--- config.mk ---
export PLATFORM = ihp-sg13g2
export DESIGN_NAME = vend_sequencer_flat
export DESIGN_NICKNAME = d
export VERILOG_FILES = /design/src/rtl/vend_sequencer_if.sv /design/src/rtl/vend_sequencer.sv /design/src/flat_wrapper.sv
export SDC_FILE = /design/constraint.sdc
export NUM_CORES = 1
export LEC_CHECK = 0
export ABC_AREA = 1
export BUFFER_PORTS_ARGS = -buffer_cell sg13g2_buf_4
export CAP_MARGIN = 20
export CORE_MARGIN = 20
export CORE_UTILIZATION = 64
export DETAILED_ROUTE_END_ITERATION = 8
export PLACE_DENSITY = 0.89
export SYNTH_ARGS = -nofsm -noshare
export SYNTH_HDL_FRONTEND = slang
export SYNTH_SLANG_ARGS = --single-unit
--- constraint.sdc ---
create_clock -name Clk -period 4.9 [get_ports Clk]
set_clock_uncertainty 0.1 [all_clocks]
set_input_delay 0.98 -clock Clk [delete_from_list [all_inputs] [get_ports Clk]]
set_output_delay 0.98 -clock Clk [all_outputs]
set_load 0.02 [all_outputs]
--- src/rtl/vend_sequencer_if.sv ---
// Bundles the signals between the coin/keypad front-end and the vend sequencer.
// The sequencer uses the slave modport; the front-end or driver side uses master.
interface vend_sequencer_if;
    logic       N;
    logic       D;
    logic       Q;
    logic       Sel;
    logic       Cancel;
    logic       VendReq;
    logic       VendDone;
    logic [1:0] CoinOut;
    logic       CoinAck;
    logic [6:0] Credit;
    logic       Reject;
    logic       Busy;

    modport master (
        output N, D, Q, Sel, Cancel, VendDone, CoinAck,
        input  VendReq, CoinOut, Credit, Reject, Busy
    );

    modport slave (
        input  N, D, Q, Sel, Cancel, VendDone, CoinAck,
        output VendReq, CoinOut, Credit, Reject, Busy
    );
endinterface

--- src/rtl/vend_sequencer.sv ---
// Coin credit accumulator with vend and greedy change sequencing.
// Optional macro MULTI_VEND_EN: credit left after a vend returns to CREDIT instead of being paid out.
module vend_sequencer #(
    parameter int COST       = 25,
    parameter int MAX_CREDIT = 95,
    parameter int TIMEOUT    = 1000
) (
    input  logic            Clk,
    input  logic            Rst,
    vend_sequencer_if.slave bus
);
    localparam logic [1:0] IDLE   = 2'd0;
    localparam logic [1:0] CREDIT = 2'd1;
    localparam logic [1:0] VEND   = 2'd2;
    localparam logic [1:0] CHANGE = 2'd3;

    localparam int            TW      = $clog2(TIMEOUT + 1);
    localparam logic [7:0]    COST_W  = 8'(COST);
    localparam logic [7:0]    MAX_W   = 8'(MAX_CREDIT);
    localparam logic [TW-1:0] TO_LAST = TW'(TIMEOUT - 1);

    logic [1:0]    state;
    logic [6:0]    credit;
    logic [TW-1:0] to_cnt;
    logic          n_q, d_q, q_q;
    logic          vend_req;
    logic          reject;

    logic          n_edge, d_edge, q_edge;
    logic          multi, single, open, fits, accept, coin_reject;
    logic [7:0]    coin_val, credit_sum, credit_after_vend;
    logic [1:0]    coin_out;
    logic [6:0]    change_val;

    // Coin edge decode and the accept/reject decision for this cycle.
    always_comb begin
        n_edge      = bus.N & ~n_q;
        d_edge      = bus.D & ~d_q;
        q_edge      = bus.Q & ~q_q;
        multi       = (n_edge & d_edge) | (n_edge & q_edge) | (d_edge & q_edge);
        single      = (n_edge | d_edge | q_edge) & ~multi;
        coin_val    = q_edge ? 8'd25 : (d_edge ? 8'd10 : (n_edge ? 8'd5 : 8'd0));
        credit_sum  = {1'b0, credit} + coin_val;
        fits        = credit_sum <= MAX_W;
        open        = (state == IDLE) || (state == CREDIT);
        accept      = single & open & fits;
        coin_reject = multi | (single & ~(open & fits));
        credit_after_vend = {1'b0, credit} - COST_W;
    end

    // Greedy change selection; only driven while paying out.
    always_comb begin
        coin_out   = 2'b00;
        change_val = 7'd0;
        if (state == CHANGE) begin
            if (credit >= 7'd25) begin
                coin_out   = 2'b11;
                change_val = 7'd25;
            end else if (credit >= 7'd10) begin
                coin_out   = 2'b10;
                change_val = 7'd10;
            end else if (credit >= 7'd5) begin
                coin_out   = 2'b01;
                change_val = 7'd5;
            end
        end
    end

    // Edge-detect history loads the live inputs during reset so held levels never count.
    always_ff @(posedge Clk) begin
        if (Rst) begin
            state    <= IDLE;
            credit   <= 7'd0;
            to_cnt   <= '0;
            vend_req <= 1'b0;
            reject   <= 1'b0;
            n_q      <= bus.N;
            d_q      <= bus.D;
            q_q      <= bus.Q;
        end else begin
            n_q    <= bus.N;
            d_q    <= bus.D;
            q_q    <= bus.Q;
            reject <= coin_reject;
            to_cnt <= '0;
            case (state)
                IDLE: begin
                    if (accept) begin
                        credit <= credit_sum[6:0];
                        state  <= CREDIT;
                    end
                end
                CREDIT: begin
                    if (accept)
                        credit <= credit_sum[6:0];
                    if (bus.Cancel) begin
                        state <= CHANGE;
                    end else if (bus.Sel && ({1'b0, credit} >= COST_W)) begin
                        state    <= VEND;
                        vend_req <= 1'b1;
                    end else if (!accept && !bus.Sel) begin
                        if (to_cnt == TO_LAST)
                            state <= CHANGE;
                        else
                            to_cnt <= to_cnt + 1'b1;
                    end
                end
                VEND: begin
                    if (bus.VendDone) begin
                        vend_req <= 1'b0;
                        credit   <= credit_after_vend[6:0];
`ifdef MULTI_VEND_EN
                        state    <= (credit_after_vend == 8'd0) ? IDLE : CREDIT;
`else
                        state    <= (credit_after_vend == 8'd0) ? IDLE : CHANGE;
`endif
                    end
                end
                CHANGE: begin
                    if (credit == 7'd0) begin
                        state <= IDLE;
                    end else if (bus.CoinAck && (coin_out != 2'b00)) begin
                        credit <= credit - change_val;
                        if (credit == change_val)
                            state <= IDLE;
                    end
                end
                default: state <= IDLE;
            endcase
        end
    end

    assign bus.VendReq = vend_req;
    assign bus.CoinOut = coin_out;
    assign bus.Credit  = credit;
    assign bus.Reject  = reject;
    assign bus.Busy    = (state == VEND) || (state == CHANGE);
endmodule
--- src/flat_wrapper.sv ---
// flat-port wrapper written by rule: the top's interface ports become plain ports
module vend_sequencer_flat 
#(
    parameter int COST       = 25,
    parameter int MAX_CREDIT = 95,
    parameter int TIMEOUT    = 1000
)
  (Clk, Rst, bus_N, bus_D, bus_Q, bus_Sel, bus_Cancel, bus_VendDone, bus_CoinAck, bus_VendReq, bus_CoinOut, bus_Credit, bus_Reject, bus_Busy);
  vend_sequencer_if bus_i ();
  input  logic Clk;
  input  logic Rst;
  input wire logic [$bits(bus_i.N)-1:0] bus_N;
  input wire logic [$bits(bus_i.D)-1:0] bus_D;
  input wire logic [$bits(bus_i.Q)-1:0] bus_Q;
  input wire logic [$bits(bus_i.Sel)-1:0] bus_Sel;
  input wire logic [$bits(bus_i.Cancel)-1:0] bus_Cancel;
  input wire logic [$bits(bus_i.VendDone)-1:0] bus_VendDone;
  input wire logic [$bits(bus_i.CoinAck)-1:0] bus_CoinAck;
  output wire logic [$bits(bus_i.VendReq)-1:0] bus_VendReq;
  output wire logic [$bits(bus_i.CoinOut)-1:0] bus_CoinOut;
  output wire logic [$bits(bus_i.Credit)-1:0] bus_Credit;
  output wire logic [$bits(bus_i.Reject)-1:0] bus_Reject;
  output wire logic [$bits(bus_i.Busy)-1:0] bus_Busy;
  assign bus_i.N = bus_N;
  assign bus_i.D = bus_D;
  assign bus_i.Q = bus_Q;
  assign bus_i.Sel = bus_Sel;
  assign bus_i.Cancel = bus_Cancel;
  assign bus_i.VendDone = bus_VendDone;
  assign bus_i.CoinAck = bus_CoinAck;
  assign bus_VendReq = bus_i.VendReq;
  assign bus_CoinOut = bus_i.CoinOut;
  assign bus_Credit = bus_i.Credit;
  assign bus_Reject = bus_i.Reject;
  assign bus_Busy = bus_i.Busy;
  vend_sequencer #(.COST(COST), .MAX_CREDIT(MAX_CREDIT), .TIMEOUT(TIMEOUT)) u_core (.Clk(Clk), .Rst(Rst), .bus(bus_i));
endmodule
==> results of run 1 <==
==> stage by stage <==
stage | std cells | total power (µW) | utilization (%) | hold slack (ns)
after floorplan | 279 | 606 | - | 0.146
after global placement | 301 | 678 | 76.4 | 0.164
after CTS | 306 | 764 | 77.9 | 0.175
after global routing | 306 | 811 | 77.9 | 0.191
final | 306 | 767 | 77.9 | 0.170
after detailed placement | 301 | 682 | 76.4 | 0.161
==> cells by family after synthesis <==
family                    Yosys count  synth area share (%)
buffers and inverters              40                  9.32
other                               1                 0.217
DFF                                24                  35.1
xor gates and xnor gates            9                  3.90
AOI/OAI and AO/OA                  50                  15.1
and+or+nand+nor                   132                  36.4
==> sequential cells by signal (all words and copies together), names as in the netlist <==
name                count
u_core.bus.Reject       1
u_core.bus.VendReq      1
u_core.state            2
u_core.n_q              1
u_core.q_q              1
u_core.bus.Credit       7
u_core.d_q              1
u_core.to_cnt          10
==> critical path, stage by stage <==
cell,delay [ns]
buf_4,0.07
inv_1,0.04
nor2_2,0.07
nand2_1,0.07
xnor2_1,0.12
nand2_2,0.05
nand2_2,0.05
nand2_2,0.04
nand3_1,0.10
nand3_1,0.08
nand3_1,0.12
nand2_2,0.07
a21oi_2,0.07
nor2_2,0.10
buf_1,0.16
buf_1,0.16
nand2_1,0.07
a22oi_1,0.08
nor2_1,0.05
==> report_power, final <==
part           switching [µW]  internal, µW  total [µW]
clock network            41.8          37.7        79.5
logic                     210           133         343
registers                34.4           309         344
==> layer usage <==
metal	wire length, µm	track usage (%)	vias to the layer above	share of wire (%)
Metal1	-	-	934	-
Metal2	3150	18.2	749	53
Metal3	2550	10.4	58	43
Metal4	246	0	0	4.1
Metal5	0	0	-	0
==> placed cells by master, fill, tap and decap left out, types with 2 or more instances in the layout <==
master,n
nand2b_1,3
nor2b_2,3
buf_1,6
and2_1,2
nor3_1,3
a22oi_1,2
nand4_1,4
a21oi_1,22
buf_4,25
a221oi_1,4
nor4_1,3
o21ai_1,17
nor2b_1,3
nor2_2,5
inv_2,5
a21oi_2,4
tiehi,24
nand3_1,10
dfrbpq_1,24
inv_1,31
xnor2_1,8
nand2_1,34
nor3_2,9
nand2_2,15
nor2_1,33
==> worst min path at each step <==
| stage | startpoint | endpoint | slack [ns] | cells after the start |
|---|---|---|---|---|
| floorplan | u_core.to_cnt[0] | u_core.to_cnt[0] | 0.15 | 1 |
| global placement | u_core.to_cnt[0] | u_core.to_cnt[0] | 0.16 | 1 |
| detailed placement | u_core.to_cnt[0] | u_core.to_cnt[0] | 0.16 | 1 |
| CTS | u_core.to_cnt[0] | u_core.to_cnt[0] | 0.17 | 1 |
| global route | u_core.to_cnt[0] | u_core.to_cnt[0] | 0.19 | 1 |
| finish | u_core.to_cnt[0] | u_core.to_cnt[0] | 0.17 | 1 |
==> cell type report <==
cell class | count | share of cell area, %
Inverter | 36 | 5.37
Multi-Input combinational cell | 191 | 48.6
Sequential cell | 24 | 30.8
Clock buffer | 5 | 1.90
Tie cell | 24 | 4.56
Timing Repair Buffer | 26 | 8.75
==> summary.md, run 1 <==
| Metric | Value |
|---|---|
| Total CTS buffers | 5 |
| Prevailing post-synth register cell | dfrbpq_1 |
| Fmax | about 0.39 GHz |
| Pins over their fanout limit | 0 |
| Most frequent cells after synthesis | 34 x nand2_1, 33 x nor2_1, 31 x inv_1 |
| Vert. Die Dim | 112 µm |
| Critical path class | input port to flop |
| Post-synthesis cell count | about 260 |
| Hpwl dp | 4.79 mm |
| Routed length per instance | 19.4 µm |
| Via density | 5.69 |
| Final setup TNS | 0 ns |
| Gates resized, CTS repair | 0 |
| Vias in the first global route | about 1700 |
| Final Hold Vio Count | 0 |
| Post-CTS Hold Fix Bufs | 0 |
| NumNets Final | around 320 |
| CP Launch Type | input port |
| Synth Cell Area | 3350 µm² |
| Leakage Power | approximately 0.086 µW |
| Critical Path AT | 2.54 ns |
| Yosys reg bits | 24 |
| Register area | between 1000 and 1500 µm² |
| Yosys top cell by area | dfrbpq_1 |
| Fill cell count | ~240 |
| Worst min-delay path class | flop to flop |
| Syn. warnings | 1 |
| CP Data Required Time | 4.88 ns |
| Crit. Startpoint | bus_D |
| Top-count cell post-synth | nand2_1 |
| # Taps | 0 |
| CTS Buffer Depth | 2 |
| Area growth, synth to finish | 13.9% |
| Largest net degree at the start of global routing | 9 |
| # setup viols final | 0 |
| Row count | 18 |
| Initial antenna violation count | 0 |
| Maximum vdd ir drop | 1.62 mV |
| Clock Latency Late Sink | roughly 0.19 ns |
| Worst Slack Setup Final | approximately 2.3 ns |
| Routed Antenna Nets | 0 |
| Max Slew Vio Count | 0 |
| GP Congestion | approximately 0.49 |
| Max_slew headroom | 90.8% |
| Post-synth top area share | between 30% and 40% |
| Die width | between 100 and 150 µm |
| Via total after detailed routing | 1741 |
| IO Pins | 21 |
| Clock Pin Slew Worst Setup and Hold Paths | 0.05 ns |
| RSZ-0062 raised after global routing | false |
| Max FO, Critical Path | 6 |
| TritonCTS clock tree | done |
| Initial core utilization | 68.4% |
| Final instance area | around 3800 µm² |
| Area contributors post-synth | dfrbpq_1 35%, nand2_1 7.4%, nor2_1 7.2% |
| Worst R2R Start | u_core.bus.Credit[1] |
| Post-CTS Setup Inserts | 0 |
| Tmin final | roughly 2.6 ns |
| R2R setup slack | 2.85 ns |
| Clock Sink Count | 24 |
| Die area | between 10000 and 15000 µm² |
| GRT Util Overall | 6.89% |
| Post-place setup slack | between 2 and 2.5 ns |
| Core footprint | 4900 µm² |
| Max Cap Viol | 0 |
| Fin crit share | 52.3% |
| Reg2reg path depth | 16 |
| Pre-Repair DR Iteration Count | 4 |
| GR Overflow Total | 0 |
| Avg Cell Area, Syn | roughly 13 µm² |
| CP Capture Type | flop |
| Synth unique cells | 33 |
| Worst slew pin tran | 0.230 ns |
| IO buf count | 20 |
| Root buf cell | buf_4 |
| Crit Reg-Reg Endpoint | u_core.bus.Credit[0] |
| DP Area | 3740 µm² |
| DRC Markers | 0 |
| Status | completed |
| Area of the multi-input gates | between 1500 and 2000 µm² |
| Global-route wire length before repair | ~10 mm |
| Cell Pwr Density | 201 nW/µm² |
| Post-synthesis sequential area ratio | 35.1% |
| Worst Setup EP | u_core.bus.Credit[0] |
| Routed WL | around 5.9 mm |
| Diode count | 0 |
| H-tree depth | 2 |
| 1st-iter DRT viols | 95 |
| Share of cells above drive strength 1 | 22.2% |
(Power assumes the default switching activity.)
==> inputs of run 2 (changes only) <==
CORE_UTILIZATION = 60   (was 64)
PLACE_DENSITY = 0.84   (was 0.89)
clock period = 2.54 ns   (was 4.9 ns; I/O delays follow)
==> run 2 against run 1 <==
Against the previous run:
- global-route usage decreased by 0.22 points
- non-clock buffer count grew 1
- setup slack got worse by 1.8 ns
- flip-flop and latch count stayed put
- power grew 92%
- die area increased by 4.3%
- sequential power up 92%
- critical endpoint is now u_core.to_cnt[5]
- largest power group unchanged
==> summary.md, run 2 (synthesis gave the netlist of run 1 again) <==
| Metric | Value |
|---|---|
| Cell mode on critical path | nand3_1 (was nand2_2) |
| Post-place setup slack | 0.327 ns (was 2.16 ns) |
| Fin crit share | slightly below 80% |
| Initial core utilization | 62.7% (was 68.4%) |
| Critical-path cell list | buf_4, inv_1, nor2_2, nor2b_2, xor2_1, nand2_2, nand3_1, nand3_1, nand3_1, nand2_2, nand3_1, nand2_1, or3_1, buf_1, nor3_2 (was buf_4, inv_1, nor2_2, nand2_1, xnor2_1, nand2_2, nand2_2, nand2_2, nand3_1, nand3_1, nand3_1, nand2_2, a21oi_2, nor2_2, buf_1, buf_1, nand2_1, a22oi_1, nor2_1) |
| Worst Slack Setup Final | 0.529 ns (was 2.34 ns) |
| GP Congestion | 0.487 (was 0.492) |
| Maximum vdd ir drop | 3.82 mV (was 1.62 mV) |
| Sequential power share | 44.9% (was 44.8%) |
| Critical Path AT | 1.97 ns (was 2.54 ns) |
| Leading cell type in the layout, fill and taps excluded | nand2_1 (unchanged) |
| RSZ-0062 raised after global routing | false (unchanged) |
| Die width | 115 µm (was 112 µm) |
| Routed Antenna Nets | 0 (unchanged) |
| Vias in the first global route | 1735 (was 1727) |
| CP Launch Type | input port (unchanged) |
| CTS Buffer Depth | 2 (unchanged) |
| Final setup TNS | 0 ns (unchanged) |
| Largest net degree at the start of global routing | 9 (unchanged) |
| Core footprint | 5340 µm² (was 4900 µm²) |
| Root buf cell | buf_4 (unchanged) |
| Tmin final | between 2 and 2.5 ns |
| P_sw | 545 µW (was 286 µW) |
| Max stage delay cell, worst path | buf_1 (unchanged) |
| Non-filler cells, final | 307 (was 306) |
| TritonCTS clock tree | done (unchanged) |
| CP Capture Type | flop (unchanged) |
| Fill cell count | 290 (was 239) |
| Initial antenna violation count | 0 (unchanged) |
| Pins over their fanout limit | 0 (unchanged) |
| DRC Markers | 0 (unchanged) |
| Total CTS buffers | 5 (unchanged) |
| Most frequent cells in the layout | 34 x nand2_1, 33 x nor2_1, 31 x inv_1 (unchanged) |
| Row count | 19 (was 18) |
| Cell Pwr Density | 385 nW/µm² (was 201 nW/µm²) |
| Max_slew headroom | 91.1% (was 90.8%) |
| Largest register FFs | 10 (unchanged) |
| Max Cap Viol | 0 (unchanged) |
| CP Data Required Time | 2.50 ns (was 4.88 ns) |
| Hold_sp | u_core.to_cnt[0] (unchanged) |
| Share of cells above drive strength 1 | 22.1% (was 22.2%) |
| H-tree depth | 2 (unchanged) |
| Via density | 5.77 (was 5.69) |
| IO Pins | 21 (unchanged) |
| Routed length per instance | 18.8 µm (was 19.4 µm) |
| Final Hold Vio Count | 0 (unchanged) |
| Critical path class | input port to flop (unchanged) |
| Area growth, synth to finish | 14.1% (was 13.9%) |
| Global-route wire length before repair | 9.78 mm (was 10.0 mm) |
| GRT Util Overall | 6.66% (was 6.89%) |
| Clock Latency Late Sink | 0.20 ns (was 0.19 ns) |
| Fmax | 0.497 GHz |
| Die area | 13200 µm² (was 12600 µm²) |
| Max FO, Critical Path | 8 (was 6) |
| GR Overflow Total | 0 (unchanged) |
| Crit path largest cell delay | 0.19 ns (was 0.16 ns) |
| Placed Instances | 302 (was 301) |
| # setup viols final | 0 (unchanged) |
| IO buf count | 20 (unchanged) |
| Leakage Power | 0.109 µW (was 0.0857 µW) |
| Worst path bufs/invs | 3 (was 4) |
| Worst slew pin tran | 0.224 ns (was 0.230 ns) |
| Clock share of power | 10.6% (was 10.4%) |
| Hpwl dp | 4.66 mm (was 4.79 mm) |
| Worst R2R Start | u_core.bus.Credit[1] (unchanged) |
| 1st-iter DRT viols | 85 (was 95) |
| # Taps | 0 (unchanged) |
| Internal cell power | 929 µW (was 481 µW) |
| Switching Fraction | 37.0% (was 37.3%) |
| Crit. Startpoint | bus_N (was bus_D) |
| Clock Sink Count | 24 (unchanged) |
| Worst min-delay path class | flop to flop (unchanged) |
| Routed WL | 5.77 mm (was 5.95 mm) |
| Diode count | 0 (unchanged) |
| Max Slew Vio Count | 0 (unchanged) |
| Logic pwr share | 44.6% (was 44.8%) |
| Post-CTS Hold Fix Bufs | 0 (unchanged) |
| NumNets Final | 318 (was 317) |
| Status | completed (unchanged) |
| WHS | 0.174 ns (was 0.170 ns) |
| Largest Register | u_core.to_cnt (unchanged) |
| Vert. Die Dim | 115 µm (was 112 µm) |
| Delay-heaviest family, CP | simple AND/OR/NAND/NOR gates (unchanged) |
| Via total after detailed routing | 1770 (was 1741) |
| Pre-Repair DR Iteration Count | 4 (unchanged) |
| Clock Pin Slew Worst Setup and Hold Paths | 0.04 ns (was 0.05 ns) |
| Post-CTS Setup Inserts | 0 (unchanged) |
| Gates resized, CTS repair | 0 (unchanged) |
-- run 2: cell types whose count changed in the layout (fill, tap and decap cells not counted) --
cell / previous run / this run
buf_1: 6 / 7
-- run 2: final cells by class --
| cell class | count | area [µm²] | area share (%) |
|---|---|---|---|
| multi-input combinational | 191 | 1850 | 48.5 |
| sequential | 24 | 1180 | 30.8 |
| timing repair buffer | 27 | 341 | 8.92 |
| inverter | 36 | 205 | 5.36 |
| tie | 24 | 174 | 4.56 |
| clock buffer | 5 | 72.6 | 1.90 |
-- run 2: final timing paths --
kind                       to  slack [ns]  cells after the start
max reg2reg   u_core.state[0]        0.54                     12
min reg2reg  u_core.to_cnt[0]        0.17                      1
min          u_core.to_cnt[0]        0.17                      1
max          u_core.to_cnt[5]        0.53                     15
-- run 2: through the flow --
stage | util, % | power (µW) | cell area (µm²)
after floorplan | - | 1170 | 3520
after global placement | 70.2 | 1310 | 3750
after detailed placement | 70.2 | 1310 | 3750
after CTS | 71.5 | 1470 | 3820
after global routing | 71.5 | 1570 | 3820
final | 71.5 | 1470 | 3820
-- run 2: metal layers --
layer	vias up	part of all wire [%]	wire, µm	track usage (%)
Metal1	939	-	-	-
Metal2	770	50	2900	17.0
Metal3	59	45	2580	10.4
Metal4	2	4.8	278	0
Metal5	-	0.19	11	0
-- run 2: worst register-to-register path: stages, from the launching register on --
cell      delay (ns)
dfrbpq_1        0.23
buf_1           0.18
nor2_2          0.10
o21ai_1         0.18
nand2_2         0.13
nor2_2          0.08
xnor2_1         0.13
nand2_2         0.09
nor4_1          0.22
nor2_1          0.09
nor3_2          0.11
nand4_1         0.14
a21oi_1         0.09
-- run 2: power groups by stage --
| stage | logic, µW | registers, µW | clock network, µW |
|---|---|---|---|
| floorplan | 487 | 682 | 0 |
| global placement | 642 | 669 | 0 |
| detailed placement | 646 | 667 | 0 |
| CTS | 648 | 661 | 163 |
| global route | 722 | 669 | 177 |
| finish | 657 | 661 | 156 |
